`src/rtl/mem_port_arbiter.sv`:
```
// Round-robin arbiter sharing one synchronous-read RAM port between requesters A and B.
// Optional per-requester grant counters are enabled with `define MEM_ARB_STATS_EN.
module mem_port_arbiter #(
  parameter int ADDR_WIDTH = 12,
  parameter int DATA_WIDTH = 16
) (
  input  logic                  clk,
  input  logic                  reset,
  input  logic                  reqAValid,
  input  logic                  reqAWrite,
  input  logic [ADDR_WIDTH-1:0] reqAAddr,
  input  logic [DATA_WIDTH-1:0] reqAData,
  output logic                  reqAReady,
  output logic                  respAValid,
  output logic [DATA_WIDTH-1:0] respAData,
  input  logic                  reqBValid,
  input  logic                  reqBWrite,
  input  logic [ADDR_WIDTH-1:0] reqBAddr,
  input  logic [DATA_WIDTH-1:0] reqBData,
  output logic                  reqBReady,
  output logic                  respBValid,
  output logic [DATA_WIDTH-1:0] respBData,
  output logic [ADDR_WIDTH-1:0] memAddr,
  output logic [DATA_WIDTH-1:0] memData,
  output logic                  memWE,
`ifdef MEM_ARB_STATS_EN
  output logic [15:0]           grantCountA,
  output logic [15:0]           grantCountB,
`endif
  input  logic [DATA_WIDTH-1:0] memQ
);

  localparam int STAGES = 2;

  logic [1:0]                 req_vld, req_wr, gnt;
  logic [1:0][ADDR_WIDTH-1:0] req_addr;
  logic [1:0][DATA_WIDTH-1:0] req_data;
  logic                       last_b;    // 1 = B held the most recent grant
  logic                       sel, acc, rd;
  logic [STAGES:1]            vld_pipe;
  logic [STAGES:1]            own_pipe;  // 1 = read issued by B

  assign req_vld  = {reqBValid, reqAValid};
  assign req_wr   = {reqBWrite, reqAWrite};
  assign req_addr = {reqBAddr, reqAAddr};
  assign req_data = {reqBData, reqAData};

  // Grant is forced off while reset is held so no handshake can complete.
  always_comb begin
    gnt = '0;
    if (reset) begin
      if (req_vld[0] && (!req_vld[1] || last_b)) gnt[0] = 1'b1;
      else if (req_vld[1])                       gnt[1] = 1'b1;
    end
  end

  assign sel = gnt[1];
  assign acc = |gnt;
  assign rd  = acc & ~req_wr[sel];

  assign reqAReady = gnt[0];
  assign reqBReady = gnt[1];

  always_ff @(posedge clk or negedge reset) begin
    if (!reset) begin
      memAddr  <= '0;
      memData  <= '0;
      memWE    <= 1'b0;
      last_b   <= 1'b1;
      vld_pipe <= '0;
      own_pipe <= '0;
    end else begin
      memWE <= acc & req_wr[sel];
      if (acc) begin
        memAddr <= req_addr[sel];
        memData <= req_data[sel];
        last_b  <= sel;
      end
      // Tag follows the read through the port register and the RAM's read register.
      vld_pipe <= {vld_pipe[STAGES-1:1], rd};
      own_pipe <= {own_pipe[STAGES-1:1], sel};
    end
  end

  assign respAValid = vld_pipe[STAGES] & ~own_pipe[STAGES];
  assign respBValid = vld_pipe[STAGES] &  own_pipe[STAGES];
  assign respAData  = memQ;
  assign respBData  = memQ;

`ifdef MEM_ARB_STATS_EN
  logic [15:0] cnt_a, cnt_b;

  always_ff @(posedge clk or negedge reset) begin
    if (!reset) begin
      cnt_a <= '0;
      cnt_b <= '0;
    end else begin
      if (gnt[0] && cnt_a != 16'hFFFF) cnt_a <= cnt_a + 16'd1;
      if (gnt[1] && cnt_b != 16'hFFFF) cnt_b <= cnt_b + 16'd1;
    end
  end

  assign grantCountA = cnt_a;
  assign grantCountB = cnt_b;
`endif

endmodule

```
`config.mk`:
```
export PLATFORM = asap7
export DESIGN_NAME = mem_port_arbiter
export DESIGN_NICKNAME = d
export VERILOG_FILES = /design/src/rtl/mem_port_arbiter.sv
export SDC_FILE = /design/constraint.sdc
export NUM_CORES = 1
export LEC_CHECK = 0
export BUFFER_PORTS_ARGS = -buffer_cell BUFx2_ASAP7_75t_R
export CAP_MARGIN = 10
export CELL_PAD_IN_SITES_DETAIL_PLACEMENT = 1
export CELL_PAD_IN_SITES_GLOBAL_PLACEMENT = 1
export CORE_MARGIN = 1
export CORE_UTILIZATION = 35
export CORNER = TC
export CTS_CLUSTER_SIZE = 30
export DETAILED_ROUTE_END_ITERATION = 8
export PLACE_DENSITY = 0.91
export SETUP_SLACK_MARGIN = 2.0
export SYNTH_ARGS = -nofsm -noshare
export SYNTH_HDL_FRONTEND = slang
export SYNTH_SLANG_ARGS = --single-unit
```
`constraint.sdc`:
```
# times in ps, capacitances in fF
create_clock -name clk -period 550 [get_ports clk]
set_input_delay 110 -clock clk [delete_from_list [all_inputs] [get_ports clk]]
set_output_delay 110 -clock clk [all_outputs]
set_load 2 [all_outputs]
```
# == Word-level counts from Yosys, hierarchy flattened ==
# Cells that the tools add are included.
# classes
n_reduce_logical,4
order_cmp,1
muxes,10
n_bitwise,6
# op_table
op,n
two-way mux 16 bit,2
two-way mux 12 bit,2
two-way mux 1 bit,5
bitwise AND 1 bit,4
"less-than comparator 1 x 2 -> 1 bit, second input constant",1
two-way mux 2 bit,1
inverter 1 bit,2
OR reduction 2 bit,1
logical AND 1 bit,1
logical NOT 1 bit,1
logical OR 1 bit,1
# totals
regBits,34
out_inout_bits,65
wordCells,27

# == Depth between registers and ports, before layout ==
# Gate-level depths: netlist of run 1.
# depth
depth_word,9
mapped_depth,6

# == Least setup slack after synthesis of run 1 ==
# No wires, ideal clock.
# synth_path
path_kind,input to output
start,input port reqBValid
end,output port reqBReady
path_stages,4
t_required_ps,440.0
n_path_buf,1
slack_ps,258.6
arrival_time_ps,181.4
cell_sequence,NAND2x1 > AO21x2 > INVx4 > BUFx12f
# synth_via
elab_chain_len,5
word_cells_on_any_way,6
cone_classes,mux: 3; reduce/logical: 3
# synth_rtl
item,line_no,source
start: declaration,16,"input logic reqBValid,"
logical NOT 1 bit,52,if (req_vld[0] && (!req_vld[1] || last_b)) gnt[0] = 1'b1;
logical OR 1 bit,52,
logical AND 1 bit,52,
two-way mux 1 bit *,52,
two-way mux 2 bit *,51,if (reset) begin
end: declaration,20,"output logic reqBReady,"
# Every way passes the cells marked *; elsewhere a longest branch is shown, timed or not.

# == Worst setup path after layout of run 1 ==
# Ends and elaborated chain as after synthesis.

==> results.md, run 1 <==
- Final hold violations: 0
- Clk pin slew, worst setup/hold paths: 32 ps
- Critical Path End Type: primary output
- Initial DRC count: 43
- CP peak stage delay: 60 ps
- Drt pass-1 iters: 2
- Outcome: complete, no violations
- CP max stage cell: AO21x2
- Net count, final: 383
- DR WL/cell: 1.80 µm
- DRT antenna net count: 0
- Commonest cells after routing, fill and taps aside: BUFx2, INVx1, DFFASRHQNx1, TIEHIx1
- Vias in the first global route: 2280
- CORE AREA: 79.9 µm²
- Rel. slew slack: 41.1%
- Tcrit/Tclk final: 74.4%
- GRT overflow: 0
- Max Cap Viol: 0
- Final WS setup: 141 ps
- Routability cong.: 0.534
- Critical path launch point type: input port
- Minimum clock period: 409 ps
- N_diodes: 0
- Total Wirelength: 671 µm
- Worst Max-Slew Pin Slew: 189 ps
- Most used cell, CP: BUFx2
- Via Count: 2210
- Sequential Power Share: 41.6%
- Horiz. Die Dim: 11.0 µm
- Clock root cell: BUFx2
- IO buf count: 94
- Crit-path max FO: 32
- Clock network power share: 26.2%
- DRC viols: 0
- # setup viols final: 0
- H-tree Lvls: 2
- Setup bufs post-CTS: 0
- Clock tree buffer depth: 2
- PostCTS Resize Cnt: 0
- PD cells: 5160 mW/mm²
- Worst Skew: 4.45 ps
- Hold Crit Class: flop to flop
- Die Height: 11.0 µm
- Global-route wire length before repair: 1080 µm
- Share of post-route cells with drive strength above 1: 55.2%
- Worst-Skew Late Latency: 51 ps
- Area of the mapped netlist: 28.3 µm²
- CTS tree: built
- Setup TNS: 0 ps
- Fmax: 2440 MHz
- Pre-CTS setup slack: 136 ps
- # clock sinks: 34
- P&R area growth vs syn: 25.8%
- RSZ-0062 raised after global routing: false
- #FFs+latches synth: 34
- LEAKAGE: 0.0237 µW
- TritonCTS buffer count: 5
- Vias per inst: 5.94
- Sw Share: 30.4%
- Register area share after synthesis: 45.5%
- Tot GR Track Use: 6.89%
- Maximum vdd ir drop: 1.32 mV
- YS warnings: 1
- Largest net degree at the start of global routing: 37
- Int Pwr: 128 µW
- # IOs: 143
- Post-DP HPWL: 515 µm
- Worst-path cell chain: BUFx2, NAND2x1, AO21x2, INVx4, BUFx2
- CTS Hold Bufs: 0
- Initial Utilization: 35.5%
- Combinational share of power: 32.2%
- Worst Path Arrival: 299 ps
- Crit path required time: 440 ps
- Syn avg cell area: 0.132 µm²
- Sw power: 55.9 µW
- Most common cell after layout, fill and taps aside: BUFx2
- Cells after synthesis: 215
- Setup Crit Path Kind: input port to primary output
- Yosys cell types: 18
- Die ar.: 121 µm²
- Pins Over Slew Limit: 0
- Site row count: 33
per-stage QoR:
step / hold slack [ps] / cell area [µm²] / total power (µW) / std cells / utilization, %
floorplan: 46.6 / 29.8 / 123 / 248 / -
global placement: 46.9 / 34.8 / 137 / 364 / 43.6
detailed placement: 47.6 / 34.8 / 138 / 364 / 43.6
CTS: 44.4 / 35.6 / 185 / 372 / 44.6
global route: 46.5 / 35.6 / 191 / 372 / 44.6
finish: 42.7 / 35.6 / 184 / 372 / 44.6
worst max-delay path, delay by kind of cell:
kind / cells / cell delay [ps]
simple gates: 1 / 15
compound gates: 1 / 60
buf+inv: 3 / 110
Yosys cell counts:
cell type    number  area, µm²
INVx4             1     0.0875
AO21x1            1     0.0875
DFFASRHQNx1      34       12.9
NOR3x1            1      0.160
NAND2x1           1     0.0875
OR4x1            28       2.86
OA21x2            1      0.102
NOR2x1            2      0.175
OR2x2            29       2.54
BUFx6f            4      0.583
BUFx3             5      0.437
BUFx2            37       2.70
INVx1            36       1.57
AND2x2            3      0.262
TIEHIx1           1     0.0437
OA211x2          29       3.38
BUFx12f           1      0.262
AO21x2            1      0.102
logic make-up (layout without fill, tap and decap cells):
kind of cell           count (synthesis)  after routing  synth area share (%)
and+or+nand+nor                       64             64                  21.5
AOI/OAI and AO/OA                     32             32                  13.0
DFF                                   34             34                  45.5
buffers and inverters                 84            142                  19.9
other                                  1             34                 0.154
power groups by stage:
stage	registers (µW)	logic [µW]	clock network [µW]
final	76.5	59.2	48.2
after global routing	77.0	62.7	51.2
after CTS	76.6	59.9	48.9
after detailed placement	78.5	59.8	0
after global placement	78.3	58.9	0
after floorplan	78.0	44.8	0
layout make-up:
type                    instances  area [µm²]
flip-flops and latches         34        12.9
fillers                       577        44.2
tie cells                      34        1.49
repair buffers                 97        7.12
clock buffers                   8       0.816
inverters                      37        1.66
multi-input cells              96        9.75
well taps                      66        1.92
registers in the layout, summed over array words and instances (netlist names):
register and count:
memData 16, vld_pipe 2, own_pipe 2, last_b 1, memWE 1, memAddr 12
final timing paths:
path	slack [ps]	start	end	depth (start not counted)
worst min-delay path	43	vld_pipe[1]	vld_pipe[2]	1
worst max register to register	258	last_b	memData[1]	5
worst max-delay path	141	reqBValid	reqBReady	5
min in group asynchronous	83	reset	memData[14]	2
worst min register to register	43	vld_pipe[1]	vld_pipe[2]	1
max in group asynchronous	407	reset	last_b	2
layer usage:
layer	vias to the layer above	track usage, %	wire (µm)
M6	0	0.264	1
M2	1127	13.8	248
M3	147	13.6	304
M4	99	3.44	67
M5	14	2.95	50
M7	-	0	0
M1	823	-	-
Note: power is estimated with default switching activity, not from simulation.
==> run 2, diff against run 1 <==
- CORE_UTILIZATION: 35 -> 29
- PLACE_DENSITY: 0.91 -> 0.81
- clock period: 550 -> 345 ps (I/O delays scaled with it)
==> run 2 against run 1 <==
Net effect: sequential power grew 59%; sequential cell count is the same; sequential share of layout area shrank 0.55 points; critical path type is now flop to primary output; power grew 62%.
==> results.md, run 2 (same netlist as run 1, synthesis figures left out) <==
- Post-DP HPWL: 529 µm (+2.9%)
- Worst-path cell chain: INVx1, AO21x2, INVx4, BUFx2
- PD cells: 8230 mW/mm² (+60%)
- Hold WS: 4.42 ps (-38.3 ps)
- CTS tree: built
- Reg2Reg Launch Point: last_b
- Site row count: 36 (+9.1%)
- PostCTS Resize Cnt: 0 (unchanged)
- Max Cap Viol: 0 (unchanged)
- Hold Crit Class: input port to async pin
- Critical path launch point type: flop
- Worst Skew: 3.68 ps (-0.764 ps)
- Clk pin slew, worst setup/hold paths: 33 ps (about the same)
- Setup bufs post-CTS: 0 (unchanged)
- GRT overflow: 0 (unchanged)
- Crit-path max FO: 32 (unchanged)
- Final core occ: 37.9% (-6.7 points)
- Tot GR Track Use: 5.98% (-0.92 points)
- Net count, final: 387 (+1.0%)
- Crit path required time: 276 ps (-164 ps)
- Delay-heaviest family, CP: buffers and inverters
- Share of post-route cells with drive strength above 1: 55.8% (+0.58 points)
- Largest registers: memData x16, memAddr x12
- Worst Max-Slew Pin Slew: 77.2 ps (-111 ps)
- Fmax: 3420 MHz
- Drt pass-1 iters: 4 (+2)
- Tcrit/Tclk final: 84.8%
- # setup viols final: 0 (unchanged)
- Vias per inst: 5.91 (-0.59%)
- DRT antenna net count: 0 (unchanged)
- Via Count: 2256 (+2.1%)
- CP peak stage delay: 60 ps (about the same)
- Minimum clock period: 292 ps
- Critical Path Source: last_b
- # clock sinks: 34 (unchanged)
- CP max stage cell: DFFASRHQNx1
- Outcome: complete, no violations
- Commonest cells after routing, fill and taps aside: BUFx2, INVx1, DFFASRHQNx1, TIEHIx1
- IO buf count: 94 (unchanged)
- Rel. slew slack: 75.9% (+35 points)
- Routability cong.: 0.526 (-1.5%)
- Die ar.: 141 µm² (+17%)
- Initial DRC count: 15 (-65%)
- CTS Hold Bufs: 0 (unchanged)
- Clock tree buffer depth: 2 (unchanged)
- DR WL/cell: 1.81 µm (+0.14%)
- Horiz. Die Dim: 11.9 µm (+8.1%)
- LEAKAGE: 0.0242 µW (+2.3%)
- P&R area growth vs syn: 27.8%
- # IOs: 143 (unchanged)
- N_diodes: 0 (unchanged)
- Clock root cell: BUFx2
- CP Buf/Inv Count: 3 (unchanged)
- CORE AREA: 95.5 µm² (+20%)
- H-tree Lvls: 2 (unchanged)
- DRC viols: 0 (unchanged)
- RSZ-0062 raised after global routing: false
- Most common cell after layout, fill and taps aside: BUFx2
- Die Height: 11.9 µm (+8.1%)
- Setup TNS: 0 ps (unchanged)
- Final hold violations: 0 (unchanged)
- Pins Over Slew Limit: 0 (unchanged)
- TritonCTS buffer count: 5 (unchanged)
- Global-route wire length before repair: 1070 µm (-1.1%)
- Worst Path Arrival: 223 ps (-76 ps)
- Maximum vdd ir drop: 2.43 mV (+85%)
- Total Wirelength: 690 µm (+2.8%)
- Worst-Skew Late Latency: 51 ps (about the same)
- Max FFs per register: 16 (unchanged)
- Vias in the first global route: 2393 (+5.0%)
- Largest net degree at the start of global routing: 33 (-11%)
- Setup Crit Path Kind: flop to primary output
- Initial Utilization: 29.7% (-5.8 points)
- Critical Path End Type: primary output
- Top reg by flops: memData
## run 2: cell types whose count changed in the layout (fill, tap and decap cells not counted)
cell	before	now
BUFx2	100	99
BUFx3	3	7
INVx3	0	1
BUFx10	1	2
BUFx8	1	0
## run 2: worst register-to-register path: stages, from the launching register on
cell,delay (ps)
DFFASRHQNx1,61
INVx1,18
AO21x2,29
BUFx3,45
OR2x2,37
OA211x2,26
## run 2: worst paths after layout
| path | endpoint | slack [ps] | cells past startpoint |
|---|---|---|---|
| max | reqBReady | 53 | 4 |
| min | memAddr[1] | 4 | 1 |
| max reg2reg | memAddr[6] | 113 | 5 |
| min reg2reg | vld_pipe[2] | 40 | 1 |
| max in group asynchronous | last_b | 258 | 2 |
| min in group clk | vld_pipe[2] | 40 | 1 |
## run 2: cell type report
type | count | area [µm²]
fill | 617 | 59.3
sequential | 34 | 12.9
multi-input combinational | 96 | 9.75
timing repair buffer | 101 | 7.46
tap | 72 | 2.10
inverter | 37 | 1.66
tie | 34 | 1.49
clock buffer | 7 | 0.773
clock inverter | 1 | 0.0729
## run 2: metrics by stage
stage	setup slack (ps)	power (µW)	cell area [µm²]	std cells
final	52.6	298	36.2	382
after global routing	41.9	309	36.2	382
after CTS	50.3	301	36.2	382
after detailed placement	66.4	222	35.4	374
after global placement	67.2	221	35.4	374
after floorplan	129	196	29.8	248
## run 2: where the power goes
group | internal, µW | switching [µW]
combinational | 48.7 | 47.2
clock | 40.1 | 40.2
sequential | 117 | 4.82
total | 206 | 92.3
## run 2: per-layer routing
layer | wire length, µm | share of wire, % | track usage, %
M7 | 0 | 0 | 0
M6 | 0 | 0 | 0.0918
M5 | 61 | 8.8 | 2.79
M4 | 68 | 9.9 | 2.81
M3 | 313 | 45 | 11.6
M2 | 246 | 36 | 12.3
==> run 3, diff against run 2 <==
- CORE_UTILIZATION: 29 -> 32
- PLACE_DENSITY: 0.81 -> 0.84
- clock period: 345 -> 270 ps (I/O delays scaled with it)
==> run 3 against run 2 <==
Net effect: sequential cell count did not move; non-clock buffer count rose by 3; final cell count fell by 0.52%; sequential power rose by 28%; worst hold slack improved by 13 ps; critical path depth rose by 2; design area barely moved; combinational power rose by 30%; wire length rose by 7.0%.
==> results.md, run 3 (same netlist as run 1, synthesis figures left out) <==
- Outcome: complete, no violations
- Horiz. Die Dim: 11.4 µm (-4.0%)
- Routability cong.: 0.525 (-0.21%)
- Initial DRC count: 44 (+29)
- Fill cells: 571 (-7.5%)
- Clk pin slew, worst setup/hold paths: 30 ps (-3 ps)
- CP peak stage delay: 60 ps (about the same)
- Global-route wire length before repair: 1150 µm (+8.3%)
- Clock tree buffer depth: 2 (unchanged)
- IO buf count: 94 (unchanged)
- CORE AREA: 85.8 µm² (-10%)
- Clock root cell: BUFx2
- Final Power: 358 µW (+20%)
- Initial Utilization: 33.0% (+3.4 points)
- Crit-path max FO: 29 (-9.4%)
- Critical Path End Type: flop
- Final instance area: 36.2 µm² (about the same)
- Setup Crit Path Kind: flop to flop
- Worst-path cell chain: INVx1, AO21x2, BUFx3, BUFx4f, OR2x2, OA211x2
- M3 WL post-DR: 337 µm (+7.7%)
- Worst Max-Slew Pin Slew: 77.3 ps (+0.0839 ps)
- Max Cap Viol: 0 (unchanged)
- DRT antenna net count: 0 (unchanged)
- Drt pass-1 iters: 2 (-2)
- Delay-heaviest family, CP: buffers and inverters
- Worst Skew: 3.56 ps (-0.118 ps)
- Largest net degree at the start of global routing: 30 (-9.1%)
- PD cells: 9910 mW/mm² (+20%)
- CP Buf/Inv Count: 3 (unchanged)
- CTS Hold Bufs: 0 (unchanged)
- Tcrit/Tclk final: 93.4%
- Vias per inst: 6.07 (+2.8%)
- DR WL/cell: 1.94 µm (+7.5%)
- Commonest cells after routing, fill and taps aside: BUFx2, INVx1, DFFASRHQNx1, TIEHIx1
- DRC viols: 0 (unchanged)
- Rel. slew slack: 75.9% (about the same)
- Top reg by flops: memData
- # setup viols final: 0 (unchanged)
- Worst-Skew Late Latency: 50 ps (about the same)
- Cell Area, Placed: 35.2 µm² (-0.33%)
- M2 Wirelength: 252 µm (+2.4%)
- Maximum vdd ir drop: 1.96 mV (-19%)
- Post-DP HPWL: 544 µm (+2.7%)
- Vias in the first global route: 2440 (+2.0%)
- Crit path required time: 304 ps (+28 ps)
- Share of post-route cells with drive strength above 1: 56.1% (+0.28 points)
- Tot GR Track Use: 6.95% (+0.97 points)
- RSZ-0062 raised after global routing: false
- Die ar.: 130 µm² (-7.8%)
- Non-filler cells, final: 380 (-0.52%)
- TritonCTS buffer count: 5 (unchanged)
- Hold Crit Class: input port to async pin
- Worst Path Arrival: 286 ps (+62 ps)
- Placed cells: 370 (-1.1%)
- H-tree Lvls: 2 (unchanged)
- Critical path launch point type: flop
- LEAKAGE: 0.0244 µW (+0.87%)
- DR WL M4: 80 µm (+18%)
- Largest registers: memData x16, memAddr x12
- P&R area growth vs syn: 27.7% (about the same)
- Final hold violations: 0 (unchanged)
- Setup TNS: 0 ps (unchanged)
- Pins Over Slew Limit: 0 (unchanged)
- Minimum clock period: 252 ps
- Total Wirelength: 738 µm (+7.0%)
- GRT overflow: 0 (unchanged)
- Final core occ: 42.2% (+4.3 points)
- Via Count: 2308 (+2.3%)
- N_diodes: 0 (unchanged)
- Site row count: 34 (-5.6%)
- CP max stage cell: DFFASRHQNx1
- Area of the multi-input gates: 9.75 µm² (unchanged)
- Net count, final: 391 (+1.0%)
- Max FFs per register: 16 (unchanged)
- Fmax: 3970 MHz
- # clock sinks: 34 (unchanged)
- Most common cell after layout, fill and taps aside: BUFx2
- Register area: 12.9 µm² (unchanged)
- Die Height: 11.4 µm (-4.0%)
- CTS tree: built
- # IOs: 143 (unchanged)
## run 3: changes by cell type in the layout (fill, tap and decap cells not counted), sizes merged
cell  delta
BUF      +2
## run 3: where the power goes
part	internal (µW)	leakage (µW)	switching [µW]	total (µW)
Clock	31.4	0.000580	46.2	77.6
Combinational	63.5	0.0178	61.8	125
Sequential	149	0.00609	6.12	156
## run 3: layout make-up
| type | count | share of cell area, % |
|---|---|---|
| inverter | 37 | 4.67 |
| multi-input combinational | 96 | 27.0 |
| tie | 34 | 4.11 |
| clock buffer | 6 | 1.49 |
| timing repair buffer | 104 | 21.4 |
| timing repair inverter | 1 | 0.242 |
| tap | 68 | 5.48 |
| sequential | 34 | 35.6 |
## run 3: worst paths after layout
check | from | end | slack [ps] | cells past startpoint
hold / removal | reset | memData[13] | 18 | 2
setup reg to reg | last_b | memData[9] | 18 | 6
min in group clk | reqBWrite | vld_pipe[1] | 31 | 3
hold reg to reg | own_pipe[1] | own_pipe[2] | 46 | 1
setup / recovery | last_b | memData[9] | 18 | 6
max in group asynchronous | reset | last_b | 213 | 2
## run 3: per-stage QoR
step	hold WS [ps]	worst slack, ps
6_report	17.7	17.9
2_1_floorplan	27.3	59.2
5_1_grt	15.0	11.8
3_3_place_gp	46.9	31.3
3_5_place_dp	47.6	27.8
4_1_cts	17.2	5.70
## run 3: per-layer routing
metal	track usage [%]	share of wire, %	vias up
M1	-	-	837
M2	13.1	34	1198
M3	13.7	46	171
M4	3.34	11	91
M5	3.98	8.9	11
M6	0.145	0	0
M7	0	0	-
## run 3: repair_timing
action | in CTS | in global routing
setup endpoints to repair | 1 | 18
gates resized for setup | 2 | 1
gates cloned | 1 | 0
setup buffers | 1 | 2
pin swaps | 1 | 1
